**config.mk**
```make
export PLATFORM = ihp-sg13g2
export DESIGN_NAME = l2_request_scheduler
export DESIGN_NICKNAME = d
export VERILOG_FILES = /design/src/rtl/l2_request_scheduler.sv
export SDC_FILE = /design/constraint.sdc
export NUM_CORES = 1
export LEC_CHECK = 0
export BUFFER_PORTS_ARGS = -buffer_cell sg13g2_buf_2
export CORE_ASPECT_RATIO = 0.7
export CORE_UTILIZATION = 54
export CTS_BUF_LIST = sg13g2_buf_8
export DETAILED_ROUTE_END_ITERATION = 7
export PLACE_DENSITY = 0.93
export SLEW_MARGIN = 25
export SYNTH_ARGS = -nofsm -noshare
export SYNTH_HDL_FRONTEND = slang
export SYNTH_SLANG_ARGS = --single-unit
```
**constraint.sdc**
```tcl
create_clock -name clk -period 2 [get_ports clk]
set_input_delay 0.3 -clock clk [delete_from_list [all_inputs] [get_ports clk]]
set_output_delay 0.3 -clock clk [all_outputs]
set_load 0.1 [all_outputs]
```
**src/rtl/l2_request_scheduler.sv**
```systemverilog
// Shared L2 port arbiter: I-cache, D-cache and prefetcher, one latched transaction at a time.
// Define L2_SCHED_AGING_EN to let a waiting I-cache request overtake D after AGE_LIMIT grants.
module l2_request_scheduler #(
  parameter int AGE_LIMIT = 4,
  parameter int ADDR_W    = 16,
  parameter int BLOCK_W   = 128
) (
  input  logic               clk,
  input  logic               reset,
  input  logic               icache_pmem_read,
  input  logic [ADDR_W-1:0]  icache_pmem_address,
  output logic               icache_pmem_resp,
  input  logic               dcache_pmem_read,
  input  logic               dcache_pmem_write,
  input  logic [ADDR_W-1:0]  dcache_pmem_address,
  input  logic [BLOCK_W-1:0] dcache_pmem_wdata,
  output logic               dcache_pmem_resp,
  input  logic               pf_req,
  input  logic [ADDR_W-1:0]  pf_address,
  output logic               pf_resp,
  output logic [ADDR_W-1:0]  l2_address,
  output logic [BLOCK_W-1:0] l2_wdata,
  output logic               l2_read,
  output logic               l2_write,
  input  logic               l2_resp,
  output logic               ld_regs,
  output logic [1:0]         grant_id
);

  typedef enum logic [1:0] {
    IDLE,
    BUSY,
    DRAIN
  } state_t;

  localparam logic [1:0] G_NONE = 2'd0;
  localparam logic [1:0] G_I    = 2'd1;
  localparam logic [1:0] G_D    = 2'd2;
  localparam logic [1:0] G_PF   = 2'd3;

  state_t     state;
  logic [1:0] owner;
  logic [1:0] winner;
  logic       d_req;
  logic       i_req;
  logic       age_hit;
  logic       d_go;
  logic       i_go;
  logic       p_go;
  logic       busy;

  assign d_req = dcache_pmem_read | dcache_pmem_write;
  assign i_req = icache_pmem_read;

`ifdef L2_SCHED_AGING_EN
  localparam int AGE_W = $clog2(AGE_LIMIT + 1);
  localparam logic [AGE_W-1:0] AGE_MAX = AGE_W'(AGE_LIMIT);

  logic [AGE_W-1:0] age;
  logic             d_over_i;

  assign age_hit  = (age == AGE_MAX);
  assign d_over_i = (winner == G_D) & i_req;

  // Counts D grants that passed over a waiting I; saturates.
  always_ff @(posedge clk) begin
    if (reset) begin
      age <= '0;
    end else if (state == IDLE && winner != G_NONE) begin
      if (!d_over_i)
        age <= '0;
      else if (age != AGE_MAX)
        age <= age + 1'b1;
    end
  end
`else
  assign age_hit = (AGE_LIMIT < 0);
`endif

  assign d_go = d_req & ~(i_req & age_hit);
  assign i_go = i_req & ~d_go;
  assign p_go = pf_req & ~d_req & ~i_req;

  always_comb begin
    winner = G_NONE;
    unique case (1'b1)
      d_go:    winner = G_D;
      i_go:    winner = G_I;
      p_go:    winner = G_PF;
      default: winner = G_NONE;
    endcase
  end

  always_ff @(posedge clk) begin
    if (reset) begin
      state      <= IDLE;
      owner      <= G_NONE;
      l2_read    <= 1'b0;
      l2_write   <= 1'b0;
      l2_address <= '0;
      l2_wdata   <= '0;
    end else begin
      unique case (state)
        IDLE: begin
          if (winner != G_NONE) begin
            owner <= winner;
            state <= BUSY;
          end
          case (winner)
            G_D: begin
              l2_address <= dcache_pmem_address;
              l2_wdata   <= dcache_pmem_wdata;
              l2_write   <= dcache_pmem_write;
              l2_read    <= ~dcache_pmem_write;
            end
            G_I: begin
              l2_address <= icache_pmem_address;
              l2_wdata   <= '0;
              l2_write   <= 1'b0;
              l2_read    <= 1'b1;
            end
            G_PF: begin
              l2_address <= pf_address;
              l2_wdata   <= '0;
              l2_write   <= 1'b0;
              l2_read    <= 1'b1;
            end
            default: ;
          endcase
        end
        BUSY: begin
          if (l2_resp) begin
            l2_read  <= 1'b0;
            l2_write <= 1'b0;
            state    <= DRAIN;
          end
        end
        DRAIN: begin
          owner <= G_NONE;
          state <= IDLE;
        end
        default: state <= IDLE;
      endcase
    end
  end

  assign grant_id = owner;
  assign busy     = (state == BUSY);

  assign icache_pmem_resp = busy & l2_resp & (owner == G_I);
  assign dcache_pmem_resp = busy & l2_resp & (owner == G_D);
  assign pf_resp          = busy & l2_resp & (owner == G_PF);

  // Prefetch traffic alone never stalls the pipeline.
  always_comb begin
    ld_regs = 1'b0;
    unique case (state)
      IDLE:  ld_regs = ~(i_req | d_req);
      BUSY:  ld_regs = (owner == G_PF) & ~(i_req | d_req);
      DRAIN: begin
        case (owner)
          G_I:     ld_regs = ~d_req;
          G_D:     ld_regs = ~i_req;
          default: ld_regs = ~(i_req | d_req);
        endcase
      end
      default: ld_regs = 1'b0;
    endcase
  end

endmodule

```
==> Flow_metrics.wiki, run 1 <==
{| class="wikitable"
! Metric !! Value
|-
| Antenna Nets Post-Route || 0
|-
| Hold-fix buffers, CTS || 0
|-
| Antenna violations before repair || 0
|-
| Global placer's final weighted congestion || 0.6023
|-
| Via count of the first global-routing pass || roughly 7600
|-
| Reg-to-reg setup timing slack || 460 ps
|-
| Number of max-fanout violations in the final report || 1
|-
| Worst setup SP type || register
|-
| Unrepaired setup endpoints after global routing || false
|-
| Metal3 usage || 0.2194
|-
| Max-cap viol count || 0
|-
| Layer with the highest usage || Metal2
|-
| Wire per inst || 27.81 um
|-
| Worst-path fanout max || 8
|-
| Worst vdd ir || 6.596 mV
|-
| Chip Height || approximately 160 um
|-
| Count of synthesis-stage warnings from yosys || 1
|-
| Shortest period the worst path allows || between 1500 and 2000 ps
|-
| Cell taking the most area after synthesis || dfrbpq_1
|-
| Violation count after the first detailed-routing iteration || 512
|-
| Clock Tree Buf Depth || 3
|-
| Final Worst Setup Slack || 460.3 ps
|-
| Worst path cell trace || nor2_1 > buf_2 > buf_1 > buf_1 > buf_1 > nand3_1 > a21oi_1
|-
| Number of core rows || 33
|-
| Post-DP HPWL || slightly below 30 mm
|-
| Via density per instance || around 5.6
|-
| TritonCTS Sinks || 150
|-
| Share of the synthesized area in the top cell type || 0.5732
|-
| Cell leakage power || 451.8 nW
|-
| Layout overhead on the synthesized area || 40.08%
|-
| Proportion of power drawn by the clock network || 0.316
|-
| Maximum number of pins on one net before global-route repair || 17
|-
| Tap Count || 0
|-
| Final core area utilization || 0.7831
|-
| CORE AREA || about 23000 sq um
|-
| CP dominant cell by count || buf_1
|-
| GR Overflow Total || 0
|-
| Logic gate share of total power || 0.178
|-
| Fraction of layout instances using a drive strength above 1 || 0.2962
|-
| Max_slew headroom || 0.9033
|-
| Metal2 Resource Use GR || 0.3180
|-
| Critical path buffers and inverters || 4
|-
| Number of ports placed on the die boundary || 335
|-
| Switch Pwr || approximately 2.2 mW
|-
| Power density of the placed cells || 485.4 nW/um^2
|-
| Pre-antenna DRT Iters || 4
|-
| Status || finished with violations
|-
| Post-synthesis area per instance || roughly 17 sq um
|-
| Clock buffers created by TritonCTS || 49
|-
| CTS tree || done
|-
| Seq cells post-synth || 150
|-
| Distinct cells, synth || 25
|-
| Number of cells after detailed placement || roughly 1300
|-
| Final standard cell count with taps included and fillers excluded || roughly 1300
|-
| Kind of path behind the tightest hold check || in -> reg
|-
| # setup viols final || 0
|-
| Final Cycle Share || 0.7699
|-
| Number of DRC violations after detailed routing || 0
|-
| Critical path class || reg -> reg
|-
| Max stage delay on crit path || ~230 ps
|-
| Share of total power consumed by net switching || 0.2550
|-
| Crit-path leading delay family || buffers and inverters
|-
| Final-layout setup total negative slack || 0 ps
|-
| Fill cell total of the finished layout || approximately 900
|-
| First-pass GRT wire length || roughly 54 mm
|-
| GRT Total Usage || 0.1330
|-
| # H-tree levels || 5
|-
| Antenna cell count || 0
|-
| Clock latency reported for the late side of the worst-skew pair || around 300 ps
|-
| Proportion of power drawn by flip-flops and latches || 0.506
|-
| Nature of the critical path endpoint || register
|-
| Top achievable clock speed || approximately 650 MHz
|-
| DIE AREA || 35920 sq um
|-
| Crit path DAT || 1690 ps
|-
| Port buffer count || between 300 and 400
|-
| Net total in the final layout || between 1000 and 1500
|-
| Horiz. Die Dim || around 220 um
|-
| Sequential cell area fraction in the yosys report || 0.5732
|-
| Clock-pin transition on the worst setup and hold timing paths || approximately 30 ps
|-
| Top cells by area in the synthesized netlist || dfrbpq_1 57%, a21oi_1 9.4%, nand3_1 9.3%
|-
| Post_cts resized || 0
|-
| Violated checks || fanout limit
|-
| Internal power || around 6.5 mW
|-
| Setup repair bufs after CTS || 0
|-
| Total wire length after detailed routing || between 30 and 40 mm
|-
| Fin Clk Skew || between 8 and 9 ps
|-
| Netlist Area Pre-Place || 12820 sq um
|-
| Cell count after synthesis || approximately 750
|-
| Final count of hold timing violations || 0
|-
| Worst path slowest cell || dfrbpq_1
|-
| Worst Max-Slew Pin Slew || ~240 ps
|-
| Post-placement setup slack || about 400 ps
|-
| Buffer type at the clock tree root || buf_8
|-
| PnR Total Power || 8.717 mW
|-
| Initial Utilization || 0.5590
|-
| GR Metal4 Demand/Resource || 0.006786
|-
| Slew Viols, Final || 0
|-
| Worst endpoint required time || approximately 2200 ps
|-
| Vias after detailed routing || about 7300
|}
## worst reg2reg max path: cells and delay by family (launching register included)
kind | cells | stage delay [ps]
AO/OA/AOI/OAI | 1 | 140
buffers and inverters | 4 | 720
flip-flops | 1 | 230
AND/OR/NAND/NOR | 2 | 300
## per-layer routing
layer,vias to the layer above,routed length [um]
Metal5,-,44
Metal4,6,1786
Metal3,262,16810
Metal2,3373,18070
Metal1,3687,-
## Yosys cell counts
cell type / number
a221oi_1: 16
a21oi_1: 133
tiehi: 1
nand2b_1: 2
buf_8: 15
nand2b_2: 1
nor2b_1: 1
nand2_2: 1
or2_1: 2
buf_1: 46
nor4_2: 1
buf_16: 4
and2_1: 2
buf_4: 1
dfrbpq_1: 150
a21o_1: 1
nand3_1: 131
nor3_2: 1
buf_2: 9
nor4_1: 1
nor3_1: 21
inv_1: 4
o21ai_1: 19
nor2_1: 21
nand2_1: 163
## cell families after synthesis
| family | Yosys count | share of synthesized area |
|---|---|---|
| AND/OR/NAND/NOR | 348 | 0.2225 |
| AO/OA/AOI/OAI | 169 | 0.1267 |
| flip-flops | 150 | 0.5732 |
| other | 1 | 0.0005662 |
| buffers and inverters | 79 | 0.07700 |
## path summary, 6_finish.rpt
check / start / to / depth (start not counted)
worst max-delay path: state[0]$_SDFFE_PP0P_ / l2_wdata[32]$_SDFFE_PP0P_ / 7
worst min-delay path: dcache_pmem_wdata[84] / l2_wdata[84]$_SDFFE_PP0P_ / 3
worst max register to register: state[0]$_SDFFE_PP0P_ / l2_wdata[32]$_SDFFE_PP0P_ / 7
worst min register to register: l2_wdata[107]$_SDFFE_PP0P_ / l2_wdata[107]$_SDFFE_PP0P_ / 2
## flip-flops by register name, summed over array words and instances, names as in the netlist
register,cells
state,2
l2_write,1
l2_read,1
grant_id,2
l2_wdata,128
l2_address,16
## through the flow
stage                     hold slack [ps]  instance area (sq um)
after floorplan                     293.1                  13900
after global placement              279.9                  16750
after detailed placement            286.1                  16750
after CTS                           158.9                  17960
after global routing                151.1                  17960
final                               177.4                  17960
## area by class of cell
cell class,instances,area (sq um),share of cell area
repair buffers,440,3812,0.2123
clock buffers,49,1156,0.06436
clock inverters,10,54.43,0.003031
inverters,4,21.77,0.001212
flip-flops and latches,150,7348,0.4092
tie cells,150,1089,0.06062
multi-input cells,517,4476,0.2493
## cell usage in the layout, fill, tap and decap left out
cell type	count
and2_1	2
buf_8	49
dfrbpq_1	150
tiehi	150
nand2b_1	2
o21ai_1	19
nor3_1	21
buf_2	337
buf_4	1
nor2_1	21
nand3_1	131
a21o_1	1
or2_1	2
a21oi_1	133
nand2_2	1
nor3_2	1
nor2b_1	1
inv_1	14
nor4_2	1
buf_1	102
nor4_1	1
a221oi_1	16
nand2_1	163
nand2b_2	1
## power by group through the flow
stage	clock network [mW]	logic (mW)	registers (mW)
after floorplan	0	0.462	5.13
after global placement	0	1.49	4.43
after detailed placement	0	1.52	4.44
after CTS	2.76	1.53	4.41
after global routing	2.91	1.63	4.43
final	2.75	1.55	4.41
Power figures use the tool's default switching activity.
==> run 2: changes to the inputs <==
--- a/config.mk
+++ b/config.mk
@@ -7,10 +7,10 @@
 export LEC_CHECK = 0
 export BUFFER_PORTS_ARGS = -buffer_cell sg13g2_buf_2
 export CORE_ASPECT_RATIO = 0.7
-export CORE_UTILIZATION = 54
+export CORE_UTILIZATION = 50
 export CTS_BUF_LIST = sg13g2_buf_8
 export DETAILED_ROUTE_END_ITERATION = 7
-export PLACE_DENSITY = 0.93
+export PLACE_DENSITY = 0.87
 export SLEW_MARGIN = 25
 export SYNTH_ARGS = -nofsm -noshare
 export SYNTH_HDL_FRONTEND = slang
==> constraint.sdc (replaced) <==
create_clock -name clk -period 1.46 [get_ports clk]
set_input_delay 0.219 -clock clk [delete_from_list [all_inputs] [get_ports clk]]
set_output_delay 0.219 -clock clk [all_outputs]
set_load 0.1 [all_outputs]
==> Flow_metrics.wiki, run 2 (synthesized netlist as in run 1, its figures left out) <==
{| class="wikitable"
! Metric !! Value
|-
| Status || finished with violations (unchanged)
|-
| Violated checks || fanout limit (unchanged)
|-
| Antenna violations before repair || 0 (unchanged)
|-
| Final Cycle Share || 0.9510
|-
| Max-cap viol count || 0 (unchanged)
|-
| Worst Max-Slew Pin Slew || 243.5 ps (was 242.4 ps)
|-
| Switch Pwr || 3.069 mW (was 2.223 mW)
|-
| Crit path launch || state[0]$_SDFFE_PP0P_ (unchanged)
|-
| Worst vdd ir || 22.95 mV (was 6.596 mV)
|-
| Global placer's final weighted congestion || 0.6097 (was 0.6023)
|-
| Vias after detailed routing || 7236 (was 7328)
|-
| Violation count after the first detailed-routing iteration || 375 (was 512)
|-
| Number of ports placed on the die boundary || 335 (unchanged)
|-
| Post_cts resized || 0 (unchanged)
|-
| Via density per instance || 5.424 (was 5.552)
|-
| Routed wire length on Metal3 || 16.77 mm (was 16.81 mm)
|-
| Horiz. Die Dim || 226.4 um (was 219.2 um)
|-
| Port buffer count || 334 (unchanged)
|-
| Logic gate share of total power || 0.181 (was 0.178)
|-
| Registers with the most flip-flops || l2_wdata x128, l2_address x16 (unchanged)
|-
| Cell leakage power || 570.6 nW (was 451.8 nW)
|-
| Commonest cells after routing, fill and taps aside || 344 x buf_2, 163 x nand2_1, 150 x tiehi (was 337 x buf_2, 163 x nand2_1, 150 x dfrbpq_1, 150 x tiehi, 133 x a21oi_1)
|-
| Worst setup SP type || register (unchanged)
|-
| Share of total power consumed by net switching || 0.2556 (was 0.2550)
|-
| Maximum number of pins on one net before global-route repair || 17 (unchanged)
|-
| Final standard cell count with taps included and fillers excluded || 1334 (was 1320)
|-
| CORE AREA || 25270 sq um (was 22930 sq um)
|-
| Power density of the placed cells || 658.1 nW/um^2 (was 485.4 nW/um^2)
|-
| Metal4 WL || 878 um (was 1.786 mm)
|-
| Clock-pin transition on the worst setup and hold timing paths || 30 ps (about the same)
|-
| Number of max-fanout violations in the final report || 1 (unchanged)
|-
| Proportion of power drawn by flip-flops and latches || 0.503 (was 0.506)
|-
| Post-DP HPWL || 28.88 mm (was 29.10 mm)
|-
| Metal3 usage || 0.2033 (was 0.2194)
|-
| Shortest period the worst path allows || between 1000 and 1500 ps
|-
| Fin Clk Skew || 10.35 ps (was 8.545 ps)
|-
| TritonCTS Sinks || 150 (unchanged)
|-
| Max_slew headroom || 0.9029 (was 0.9033)
|-
| Logic depth of the worst register-to-register path || 6 (was 7)
|-
| Layout overhead on the synthesized area || 42.36% (was 40.08%)
|-
| Critical path class || reg -> out (was reg -> reg)
|-
| Tap Count || 0 (unchanged)
|-
| Buffer type at the clock tree root || buf_8 (unchanged)
|-
| Most common cell after layout, fill and taps aside || buf_2 (unchanged)
|-
| Number of cells after detailed placement || 1275 (was 1261)
|-
| Proportion of power drawn by the clock network || 0.315 (was 0.316)
|-
| Clock latency reported for the late side of the worst-skew pair || 300 ps (about the same)
|-
| Wire per inst || 27.12 um (was 27.81 um)
|-
| Final count of hold timing violations || 0 (unchanged)
|-
| Clock Tree Buf Depth || 3 (unchanged)
|-
| # setup viols final || 0 (unchanged)
|-
| Nature of the critical path endpoint || output port (was register)
|-
| Clock buffers created by TritonCTS || 49 (unchanged)
|-
| Via count of the first global-routing pass || 7597 (was 7557)
|-
| Number of core rows || 35 (was 33)
|-
| Top achievable clock speed || about 700 MHz
|-
| Reg-to-reg setup timing slack || 110 ps (was 460 ps)
|-
| Number of DRC violations after detailed routing || 0 (unchanged)
|-
| Hold-fix buffers, CTS || 0 (unchanged)
|-
| Setup repair bufs after CTS || 0 (unchanged)
|-
| Final-layout worst hold slack || 99.23 ps (was 177.4 ps)
|-
| Metal2 Resource Use GR || 0.2898 (was 0.3180)
|-
| Kind of path behind the tightest hold check || in -> reg (unchanged)
|-
| Crit path to || dcache_pmem_resp (was l2_wdata[32]$_SDFFE_PP0P_)
|-
| Hold_sp || dcache_pmem_wdata[17] (was dcache_pmem_wdata[84])
|-
| Antenna cell count || 0 (unchanged)
|-
| First-pass GRT wire length || 53.65 mm (was 54.50 mm)
|-
| Register ranked first by flip-flop count || l2_wdata (unchanged)
|-
| Net total in the final layout || 1509 (was 1495)
|-
| Fill cell total of the finished layout || 1154 (was 897)
|-
| Critical register-to-register path startpoint || state[0]$_SDFFE_PP0P_ (unchanged)
|-
| Chip Height || 169.0 um (was 163.9 um)
|-
| GR Metal4 Demand/Resource || 0.001622 (was 0.006786)
|-
| Antenna Nets Post-Route || 0 (unchanged)
|-
| Total wire length after detailed routing || 36.17 mm (was 36.71 mm)
|-
| Worst endpoint required time || 1240 ps (was 2150 ps)
|-
| Flip-flop count of the largest register after layout || 128 (unchanged)
|-
| GR Overflow Total || 0 (unchanged)
|-
| Fraction of layout instances using a drive strength above 1 || 0.3111 (was 0.2962)
|-
| GRT Total Usage || 0.1214 (was 0.1330)
|-
| Pre-antenna DRT Iters || 5 (was 4)
|-
| Metal2 wire length || 18.52 mm (was 18.07 mm)
|-
| DIE AREA || 38250 sq um (was 35920 sq um)
|-
| Slew Viols, Final || 0 (unchanged)
|-
| Critical R2R Capture || l2_wdata[115]$_SDFFE_PP0P_ (was l2_wdata[32]$_SDFFE_PP0P_)
|-
| # H-tree levels || 5 (unchanged)
|-
| CTS tree || done (unchanged)
|-
| Crit path DAT || 1170 ps (was 1690 ps)
|-
| Internal power || 8.939 mW (was 6.494 mW)
|-
| Layer with the highest usage || Metal2 (unchanged)
|-
| Worst-path fanout max || 7 (was 8)
|-
| Initial Utilization || 0.5072 (was 0.5590)
|}
==> run 2: worst min path at each step <==
stage                                      to  slack, ps  cells past startpoint
finish              l2_wdata[17]$_SDFFE_PP0P_        100                      3
global route        l2_wdata[57]$_SDFFE_PP0P_         80                      3
detailed placement   l2_wdata[4]$_SDFFE_PP0P_        280                      2
global placement     l2_wdata[1]$_SDFFE_PP0P_        280                      2
floorplan               state[0]$_SDFFE_PP0P_        310                      1
CTS                 l2_wdata[17]$_SDFFE_PP0P_         80                      3
==> run 2: per-layer routing <==
| metal | part of all wire | vias to the layer above |
|---|---|---|
| Metal3 | 0.46 | 158 |
| Metal5 | 0.00014 | - |
| Metal2 | 0.51 | 3362 |
| Metal1 | - | 3714 |
| Metal4 | 0.024 | 2 |
==> run 2: layout make-up <==
type / instances / area, sq um / share of cell area
clock buffer: 49 / 1156 / 0.06333
inverter: 4 / 23.59 / 0.001293
multi-input combinational: 517 / 4491 / 0.2461
clock inverter: 10 / 54.43 / 0.002983
tie: 150 / 1089 / 0.05965
sequential: 150 / 7354 / 0.4030
timing repair buffer: 454 / 4082 / 0.2237
==> run 2: critical path: stages, from the launching register on <==
cell      delay, ps
dfrbpq_1        240
and2_1          140
nand2_2         120
nor3_1          120
buf_2           250
==> run 2: power groups by stage <==
stage               registers (mW)  logic (mW)  clock network [mW]
floorplan                     7.03       0.636                   0
global placement              6.07        2.11                   0
detailed placement            6.08        2.14                   0
CTS                           6.04        2.16                3.80
global route                  6.06        2.29                4.01
finish                        6.04        2.18                3.79
==> run 2: stage by stage <==
step	utilization	power [mW]	instance area [sq um]	TNS [ps]	setup slack, ps
6_report	0.7220	12.01	18250	0	71.56
5_1_grt	0.7220	12.36	18250	-31.04	-31.04
3_5_place_dp	0.6729	8.223	17010	0	22.67
4_1_cts	0.7208	11.99	18220	0	52.93
2_1_floorplan	-	7.671	13930	-522.6	-156.1
3_3_place_gp	0.6729	8.181	17010	0	115.3
